<file path="src/rtl/control_unit.sv">
// control_unit: multi-cycle instruction sequencer for a 5-bit-opcode datapath.
// Walks fetch (T0-T2) then an opcode-specific execute sequence (T3..T7).
module control_unit (
  input  logic        clk,
  input  logic        clr,
  input  logic [31:0] ir,
  input  logic        con_ff,
  input  logic        stop,
  output logic [4:0]  alu_control,
  output logic        Pout,
  output logic        MDROut,
  output logic        ZLOout,
  output logic        ZHIout,
  output logic        HIout,
  output logic        LOout,
  output logic        Cout,
  output logic        Rout,
  output logic        BAout,
  output logic        MARen,
  output logic        MDRen,
  output logic        IRen,
  output logic        Yen,
  output logic        Pen,
  output logic        ZLOen,
  output logic        ZHIen,
  output logic        HIen,
  output logic        LOen,
  output logic        Rin,
  output logic        Read,
  output logic        Write,
  output logic        Gra,
  output logic        Grb,
  output logic        Grc,
  output logic        ConIn,
  output logic        IncPC,
  output logic        Run
);
  typedef enum logic [3:0] {RESET, T0, T1, T2, T3, T4, T5, T6, T7, HALT} state_t;
  state_t state, next;
  logic [4:0] op, cur;
  logic [2:0] last;
  logic at_end;
  logic ir_unused;
  logic s0, s1, s2, s3, s4, s5, s6, s7;
  logic is_ld, is_ldi, is_st, is_ldx, is_reg, is_imm, is_md, is_un, is_br, is_jr, is_mfhi, is_mflo;
  assign ir_unused = ^ir[26:0];
  always_ff @(posedge clk or negedge clr)
    if (!clr) begin
      state <= RESET;
      op    <= '0;
    end else begin
      state <= next;
      if (state == T2) op <= ir[31:27];
    end
  // In T2 the opcode is not latched yet, so the end-of-fetch decision reads ir directly.
  always_comb begin
    cur    = (state == T2) ? ir[31:27] : op;
    last   = (cur == 5'd0 || cur == 5'd2) ? 3'd7 :
             (cur == 5'd1 || (cur >= 5'd3 && cur <= 5'd14)) ? 3'd5 :
             (cur == 5'd15 || cur == 5'd16 || cur == 5'd19) ? 3'd6 :
             (cur == 5'd17 || cur == 5'd18) ? 3'd4 :
             (cur == 5'd20 || cur == 5'd24 || cur == 5'd25) ? 3'd3 : 3'd2;
    at_end = state == state_t'({1'b0, last} + 4'd1);
    next   = (state == RESET) ? T0 :
             (state == HALT) ? HALT :
             at_end ? ((stop || cur == 5'd27) ? HALT : T0) :
             state_t'(state + 4'd1);
  end
  always_comb begin
    s0 = state == T0;
    s1 = state == T1;
    s2 = state == T2;
    s3 = state == T3;
    s4 = state == T4;
    s5 = state == T5;
    s6 = state == T6;
    s7 = state == T7;
    is_ld   = op == 5'd0;
    is_ldi  = op == 5'd1;
    is_st   = op == 5'd2;
    is_ldx  = op <= 5'd2;
    is_reg  = op >= 5'd3 && op <= 5'd11;
    is_imm  = op >= 5'd12 && op <= 5'd14;
    is_md   = op == 5'd15 || op == 5'd16;
    is_un   = op == 5'd17 || op == 5'd18;
    is_br   = op == 5'd19;
    is_jr   = op == 5'd20;
    is_mfhi = op == 5'd24;
    is_mflo = op == 5'd25;
  end
  always_comb begin
    Run         = state != RESET && state != HALT;
    Pout        = s0 | (s4 & is_br);
    MARen       = s0 | (s5 & (is_ld | is_st));
    IncPC       = s0;
    ZLOen       = s0 | (s4 & (is_ldx | is_reg | is_imm | is_md)) | (s3 & is_un) | (s5 & is_br);
    ZLOout      = s1 | (s5 & (is_ldx | is_reg | is_imm | is_md)) | (s4 & is_un) | (s6 & is_br);
    Pen         = s1 | (s6 & is_br & con_ff) | (s3 & is_jr);
    Read        = s1 | (s6 & is_ld);
    MDRen       = s1 | (s6 & (is_ld | is_st));
    MDROut      = s2 | (s7 & is_ld);
    IRen        = s2;
    Grb         = (s3 & (is_ldx | is_reg | is_imm | is_un)) | (s4 & is_md);
    BAout       = s3 & is_ldx;
    Yen         = (s3 & (is_ldx | is_reg | is_imm | is_md)) | (s4 & is_br);
    Cout        = (s4 & (is_ldx | is_imm)) | (s5 & is_br);
    Gra         = (s7 & is_ld) | (s5 & (is_ldi | is_reg | is_imm)) | (s6 & is_st) |
                  (s3 & (is_md | is_br | is_jr | is_mfhi | is_mflo)) | (s4 & is_un);
    Rin         = (s7 & is_ld) | (s5 & (is_ldi | is_reg | is_imm)) | (s4 & is_un) | (s3 & (is_mfhi | is_mflo));
    Rout        = (s6 & is_st) | (s3 & (is_reg | is_imm | is_md | is_un | is_br | is_jr)) | (s4 & (is_reg | is_md));
    Grc         = s4 & is_reg;
    Write       = s7 & is_st;
    ZHIen       = s4 & is_md;
    LOen        = s5 & is_md;
    ZHIout      = s6 & is_md;
    HIen        = s6 & is_md;
    ConIn       = s3 & is_br;
    HIout       = s3 & is_mfhi;
    LOout       = s3 & is_mflo;
    alu_control = ((s4 & is_ldx) | (s5 & is_br)) ? 5'd3 :
                  ((s4 & (is_reg | is_imm | is_md)) | (s3 & is_un)) ? op : 5'd0;
  end
endmodule

</file>
<file path="config.mk">
export PLATFORM = ihp-sg13g2
export DESIGN_NAME = control_unit
export DESIGN_NICKNAME = d
export VERILOG_FILES = /design/src/rtl/control_unit.sv
export SDC_FILE = /design/constraint.sdc
export NUM_CORES = 1
export LEC_CHECK = 0
export BUFFER_PORTS_ARGS = -buffer_cell sg13g2_buf_2
export CELL_PAD_IN_SITES_DETAIL_PLACEMENT = 1
export CELL_PAD_IN_SITES_GLOBAL_PLACEMENT = 1
export CORE_MARGIN = 20
export CORE_UTILIZATION = 38
export CTS_CLUSTER_DIAMETER = 30
export DETAILED_ROUTE_END_ITERATION = 7
export GPL_TIMING_DRIVEN = 1
export PLACE_DENSITY_LB_ADDON = 0.3
export SLEW_MARGIN = 10
export SYNTH_ARGS = -nofsm -noshare
export SYNTH_HDL_FRONTEND = slang
export SYNTH_SLANG_ARGS = --single-unit
</file>
<file path="constraint.sdc">
create_clock -name clk -period 2.7 [get_ports clk]
set_input_delay 0.27 -clock clk [delete_from_list [all_inputs] [get_ports clk]]
set_output_delay 0.27 -clock clk [all_outputs]
set_load 0.02 [all_outputs]
</file>
==> results of run 1 <==
[final timing paths]
kind	start	slack [ns]	cells after the start	to
max in group asynchronous	clr	2.14	2	state[2]
hold reg to reg	state[0]	0.34	1	state[0]
setup / recovery	op[3]	0.78	8	Gra
setup reg to reg	op[4]	0.90	8	state[3]
hold / removal	clr	0.26	1	op[3]
min in group clk	ir[27]	0.29	3	op[0]
[worst register-to-register path: stages (launching register included)]
cell      delay, ns
dfrbpq_1       0.21
buf_1          0.19
buf_1          0.21
o21ai_1        0.13
a221oi_1       0.12
a21o_1         0.11
mux2_1         0.16
a221oi_1       0.32
mux2_1         0.23
[logic make-up (layout without fill, tap and decap cells)]
family,count (synthesis),count (layout),synth area share (%)
buffers and inverters,24,70,8.62
flip-flops,9,9,18.4
multiplexers,4,4,3.02
AND/OR/NAND/NOR,120,120,44.0
AO/OA/AOI/OAI,53,53,22.4
XOR/XNOR,6,6,3.63
[power breakdown]
| group | total, mW | internal, mW | switching (mW) |
|---|---|---|---|
| sequential | 0.167 | 0.167 | 0 |
| clock | 0.0752 | 0.0419 | 0.0331 |
| combinational | 0.0150 | 0.00617 | 0.00880 |
[flip-flops by register name, indices dropped and copies added (netlist names)]
register	count
op	5
state	4
[area by class of cell]
cell class | count | area [sq um] | share of cell area [%]
clock buffer | 3 | 43.5 | 1.57
clock inverter | 1 | 5.44 | 0.196
inverter | 11 | 59.9 | 2.16
sequential | 9 | 441 | 15.9
multi-input combinational | 183 | 1750 | 63.2
timing repair buffer | 55 | 472 | 17.0
[layer usage]
metal	up-vias	GRT usage, %	share of wire [%]
Metal2	770	16.4	53
Metal3	30	10.9	44
Metal5	-	0	0
Metal1	854	-	-
Metal4	0	0	2.1
[metrics by stage]
| step | utilization [%] | instance area [sq um] | std cells | setup slack, ns |
|---|---|---|---|---|
| finish | 46.3 | 2770 | 262 | 0.777 |
| global route | 46.3 | 2770 | 262 | 0.657 |
| CTS | 46.3 | 2770 | 262 | 0.791 |
| detailed placement | 45.5 | 2730 | 258 | 0.943 |
| global placement | 45.5 | 2730 | 258 | 0.957 |
| floorplan | - | 2400 | 216 | 1.32 |
[cell usage in the layout, fill, tap and decap left out]
cell	n
nor2b_1	5
nor3_1	11
nor2_1	27
a21oi_1	9
xnor2_1	5
and2_2	1
a221oi_1	5
buf_2	40
nand2_1	27
nand3_1	13
and3_1	4
o21ai_1	30
buf_4	3
inv_1	12
nand4_1	6
xor2_1	1
dfrbpq_1	9
buf_1	15
and2_1	4
a21o_1	7
nor2_2	1
nand2b_1	4
mux2_1	4
nand2_2	1
and4_1	1
nor4_1	5
or2_1	4
a22oi_1	2
or3_1	2
nand3b_1	3
or2_2	1
==> impl_metrics.py, run 1 <==
metrics = {
    "status": {
        "outcome": "completed",
    },
    "clock_network": {
        "cts_resized": 0,
        "insertion_delay_ns": 0.17,
        "htreeDepth": 1,
        "cts.sinks": 9,
        "clockBufferDepth": 2,
        "cts_hold_buf": 0,
        "cts_setup_buffers": 0,
        "cts.reportedPaths.clkPinSlew_ns": 0.04,
        "cts_tree": "done",
        "numCtsBuffers": 3,
        "cts_root_buf": "buf_4",
    },
    "die": {
        "initial_core_util_pct": 40.1,
        "io_pins": 68,
        "core_area_sq_um": 5990,
        "die_w_um": 119,
        "die_y_um": 119,
        "dieArea_sq_um": 14300,
        "placementRows": 20,
        "tapCellCount": 0,
    },
    "power_and_ir_drop": {
        "total_leakage_power_nw": 183,
        "p_per_area_nw_per_um2": 92.7,
        "vdd_drop_max_mv": 0.836,
        "p_total_uw": 257,
    },
    "grt": {
        "grt_pass1_vias": 1722,
        "grt_max_degree": 9,
        "grt_pass1_wl_mm": 10.8,
        "globalRouteTotalUtil_pct": 6.63,
        "antenna_found_initial": 0,
        "gr-total-overflow": 0,
    },
    "setup_path": {
        "crit_type": "reg -> out",
        "endpoint_kind": "primary output",
        "cp.arrival_ns": 1.65,
        "crit_family": "simple AND/OR/NAND/NOR gates",
        "cp_max_fo": 8,
        "crit_chain": "buf_1 > nor2_1 > nand3_1 > nor3_1 > and2_1 > or2_1 > nand2b_1 > buf_2",
        "cpPeakStageDelay_ns": 0.26,
        "required_ns": 2.43,
        "start_kind": "register",
        "cp_num_buf_inv": 2,
        "critPathSlowestCell": "nor2_1",
    },
    "placed_design": {
        "port_buffers": 40,
        "place.gp.congestion": 0.474,
        "dp_hpwl_mm": 5.59,
    },
    "logic_synthesis": {
        "synth_top_area_share_pct": 18.4,
        "synthFlopType": "dfrbpq_1",
        "yosys-top-cells-area": "dfrbpq_1 (18%), o21ai_1 (11%), nand2_1 (8.2%)",
        "synth-warning-count": 1,
        "synth_commonest_cells": "o21ai_1 (30), nand2_1 (27), nor2_1 (27)",
        "post_synth.cell_area_avg_sq_um": 11.1,
        "syn_area_sq_um": 2400,
        "synthesis.instances": 216,
        "synth_fp_nets": 252,
        "yosys.area.top_type": "dfrbpq_1",
        "synth_seq_cells": 9,
        "synth.distinct_cells": 32,
        "yosysMostFrequentCell": "o21ai_1",
        "synth-seq-area-share_pct": 18.4,
    },
    "job": {
        "cap_violations": 0,
    },
    "route": {
        "avgViaCountPerCell": 6.31,
        "dr.pass1.iters": 4,
        "metal2_length_mm": 3.70,
        "drc": 0,
        "wire_per_inst_um": 26.4,
        "ant_nets": 0,
        "num_vias": 1654,
        "dr_wl_metal3_mm": 3.07,
        "metal4_length_um": 145,
        "drt-initial-drc-count": 73,
        "drt-total-wl_mm": 6.92,
    },
    "sta": {
        "setup_violations": 0,
        "finalHoldViolations": 0,
        "fin_crit_ns": 1.92,
        "drv_fanout": 0,
        "fmax_mhz": 520,
        "skew_ns": 0.00438,
        "rsz0062_at_grt": "false",
        "hold_slack_ns": 0.261,
        "worst_slew_pin_slew_ns": 0.361,
        "slew_violations": 0,
        "finalCritPeriodShare_pct": 71.2,
        "fin_setup_tns_ns": 0,
        "slew_headroom_pct": 85.6,
    },
    "hold_path": {
        "hold_class": "in -> async",
    },
    "finish": {
        "layout-drive-gt1-share_pct": 17.9,
        "fin_nets": 299,
        "fillCellCount": 494,
        "synthToLayoutAreaGrowth_pct": 15.6,
        "n_antenna_cell": 0,
    },
}
No activity file was read; power rests on OpenSTA's default activity.
==> run 2: changes to the inputs <==
Settings changed: CORE_UTILIZATION 38 to 32.
Clock period 2.7 ns to 1.7 ns, I/O delays scaled along.
==> impl_metrics.py, run 2 (synthesized netlist as in run 1, its figures left out) <==
metrics = {
    "status": {
        "outcome": "completed",
    },
    "power_and_ir_drop": {
        "total_leakage_power_nw": 251,
        "p_per_area_nw_per_um2": 142,
        "vdd_drop_max_mv": 2.58,
    },
    "finish": {
        "largest_reg_flops": 5,
        "synthToLayoutAreaGrowth_pct": 19.8,
        "multi_input_area_sq_um": 1770,
        "layout-drive-gt1-share_pct": 21.0,
        "top_register": "op",
        "finalNonFillerCells": 272,
        "fin_util_pct": 40.0,
        "largest_registers": "op: 5 flops, state: 4 flops",
        "fin_nets": 309,
        "mostFrequentLayoutCell": "buf_2",
        "final_cell_mix": "buf_2 (44), o21ai_1 (30), nand2_1 (26)",
        "stdcell_area_sq_um": 2880,
        "seq_area_sq_um": 445,
        "fillCellCount": 589,
        "n_antenna_cell": 0,
    },
    "setup_path": {
        "ff2ff_path_depth": 6,
        "cp_max_fo": 7,
        "cp.arrival_ns": 1.45,
        "crit_type": "reg -> out",
        "reg2reg_from": "state[3]",
        "required_ns": 1.53,
        "reg2reg_to": "state[3]",
        "start_kind": "register",
        "endpoint_kind": "primary output",
        "rrSetupSlack_ns": 0.17,
    },
    "sta": {
        "fin_ws_ns": 0.0783,
        "setup_violations": 0,
        "hold_slack_ns": 0.167,
        "slew_violations": 0,
        "finalCritPeriodShare_pct": 95.4,
        "worst_slew_pin_slew_ns": 0.340,
        "finalHoldViolations": 0,
        "fmax_mhz": 617,
        "drv_fanout": 0,
        "slew_headroom_pct": 86.4,
        "fin_crit_ns": 1.62,
        "rsz0062_at_grt": "true",
        "skew_ns": 0.00419,
    },
    "route": {
        "drc": 0,
        "avgViaCountPerCell": 6.19,
        "num_vias": 1683,
        "drt-total-wl_mm": 7.33,
        "dr.pass1.iters": 4,
        "wire_per_inst_um": 27.0,
        "drt-initial-drc-count": 66,
        "ant_nets": 0,
    },
    "clock_network": {
        "clockBufferDepth": 2,
        "insertion_delay_ns": 0.17,
        "numCtsBuffers": 3,
        "cts.reportedPaths.clkPinSlew_ns": 0.04,
        "cts.sinks": 9,
        "cts_tree": "done",
        "cts_hold_buf": 0,
        "cts_root_buf": "buf_4",
        "htreeDepth": 1,
    },
    "die": {
        "io_pins": 68,
        "initial_core_util_pct": 33.4,
        "dieArea_sq_um": 16000,
        "die_y_um": 127,
        "tapCellCount": 0,
        "die_w_um": 127,
        "placementRows": 22,
        "core_area_sq_um": 7190,
    },
    "hold_path": {
        "hold_class": "in -> async",
    },
    "placed_design": {
        "place_area_sq_um": 2790,
        "dp.cells": 267,
        "pre_cts_ws_ns": 0.168,
        "port_buffers": 40,
        "place.gp.congestion": 0.479,
        "dp_hpwl_mm": 6.06,
    },
    "grt": {
        "antenna_found_initial": 0,
        "globalRouteTotalUtil_pct": 6.18,
        "grt_max_degree": 9,
        "grt_pass1_vias": 1770,
        "grt_pass1_wl_mm": 11.3,
        "gr-total-overflow": 0,
    },
    "job": {
        "cap_violations": 0,
    },
}
==> run 2: cell count changes in the layout (fill, tap and decap cells not counted) <==
cell,delta
buf_1,+6
buf_2,+4
nand2_2,+1
nor2_2,+2
dfrbpq_1,-2
dfrbpq_2,+2
nor3_2,+1
nor3_1,-1
nor2_1,-2
nand2_1,-1
==> run 2: worst max-delay path, cell delays in order (launching register included) <==
cell,delay [ns]
dfrbpq_1,0.26
nand2b_1,0.22
nor3_1,0.23
buf_1,0.18
nand2_1,0.10
nand3_1,0.08
a21o_1,0.12
buf_2,0.10
==> run 2: layout make-up <==
type	instances	area share (%)
multi-input combinational	183	61.6
timing repair buffer	65	19.2
sequential	9	15.5
inverter	11	2.08
clock buffer	3	1.51
clock inverter	1	0.189
==> run 2: power breakdown <==
group / total (mW) / internal [mW] / switching, mW
Combinational: 0.0246 / 0.00981 / 0.0148
Sequential: 0.265 / 0.265 / 0
Clock: 0.118 / 0.0665 / 0.0516
==> run 2: worst max-delay path by stage <==
stage              from        endpoint  slack [ns]  cells after the start
4_1_cts           op[3]  alu_control[1]        0.01                      8
3_5_place_dp      op[4]            Rout        0.17                      8
6_report       state[2]  alu_control[1]        0.08                      7
3_3_place_gp      op[4]            Rout        0.19                      8
2_1_floorplan  state[0]        state[3]        0.37                      7
5_1_grt        state[2]  alu_control[1]      -0.005                      7
==> run 2: stage by stage <==
stage,power (mW),TNS (ns)
floorplan,0.278,0
global placement,0.292,0
detailed placement,0.293,0
CTS,0.411,0
global route,0.421,-0.00497
finish,0.408,0
==> run 2: timing repair <==
| item | in CTS | in global routing |
|---|---|---|
| endpoints found under the setup margin | 1 | 10 |
| endpoints found under the hold margin | 0 | 0 |
| setup buffers | 1 | 0 |
| gates resized for setup | 0 | 8 |
| cloned | 0 | 0 |
| pin swaps | 1 | 0 |
==> run 2: metal layers <==
metal	vias to the layer above	track usage (%)	wire length, um
Metal2	792	15.2	4010
Metal3	15	10.2	3260
Metal5	-	0	0
Metal4	0	0	67
Metal1	876	-	-
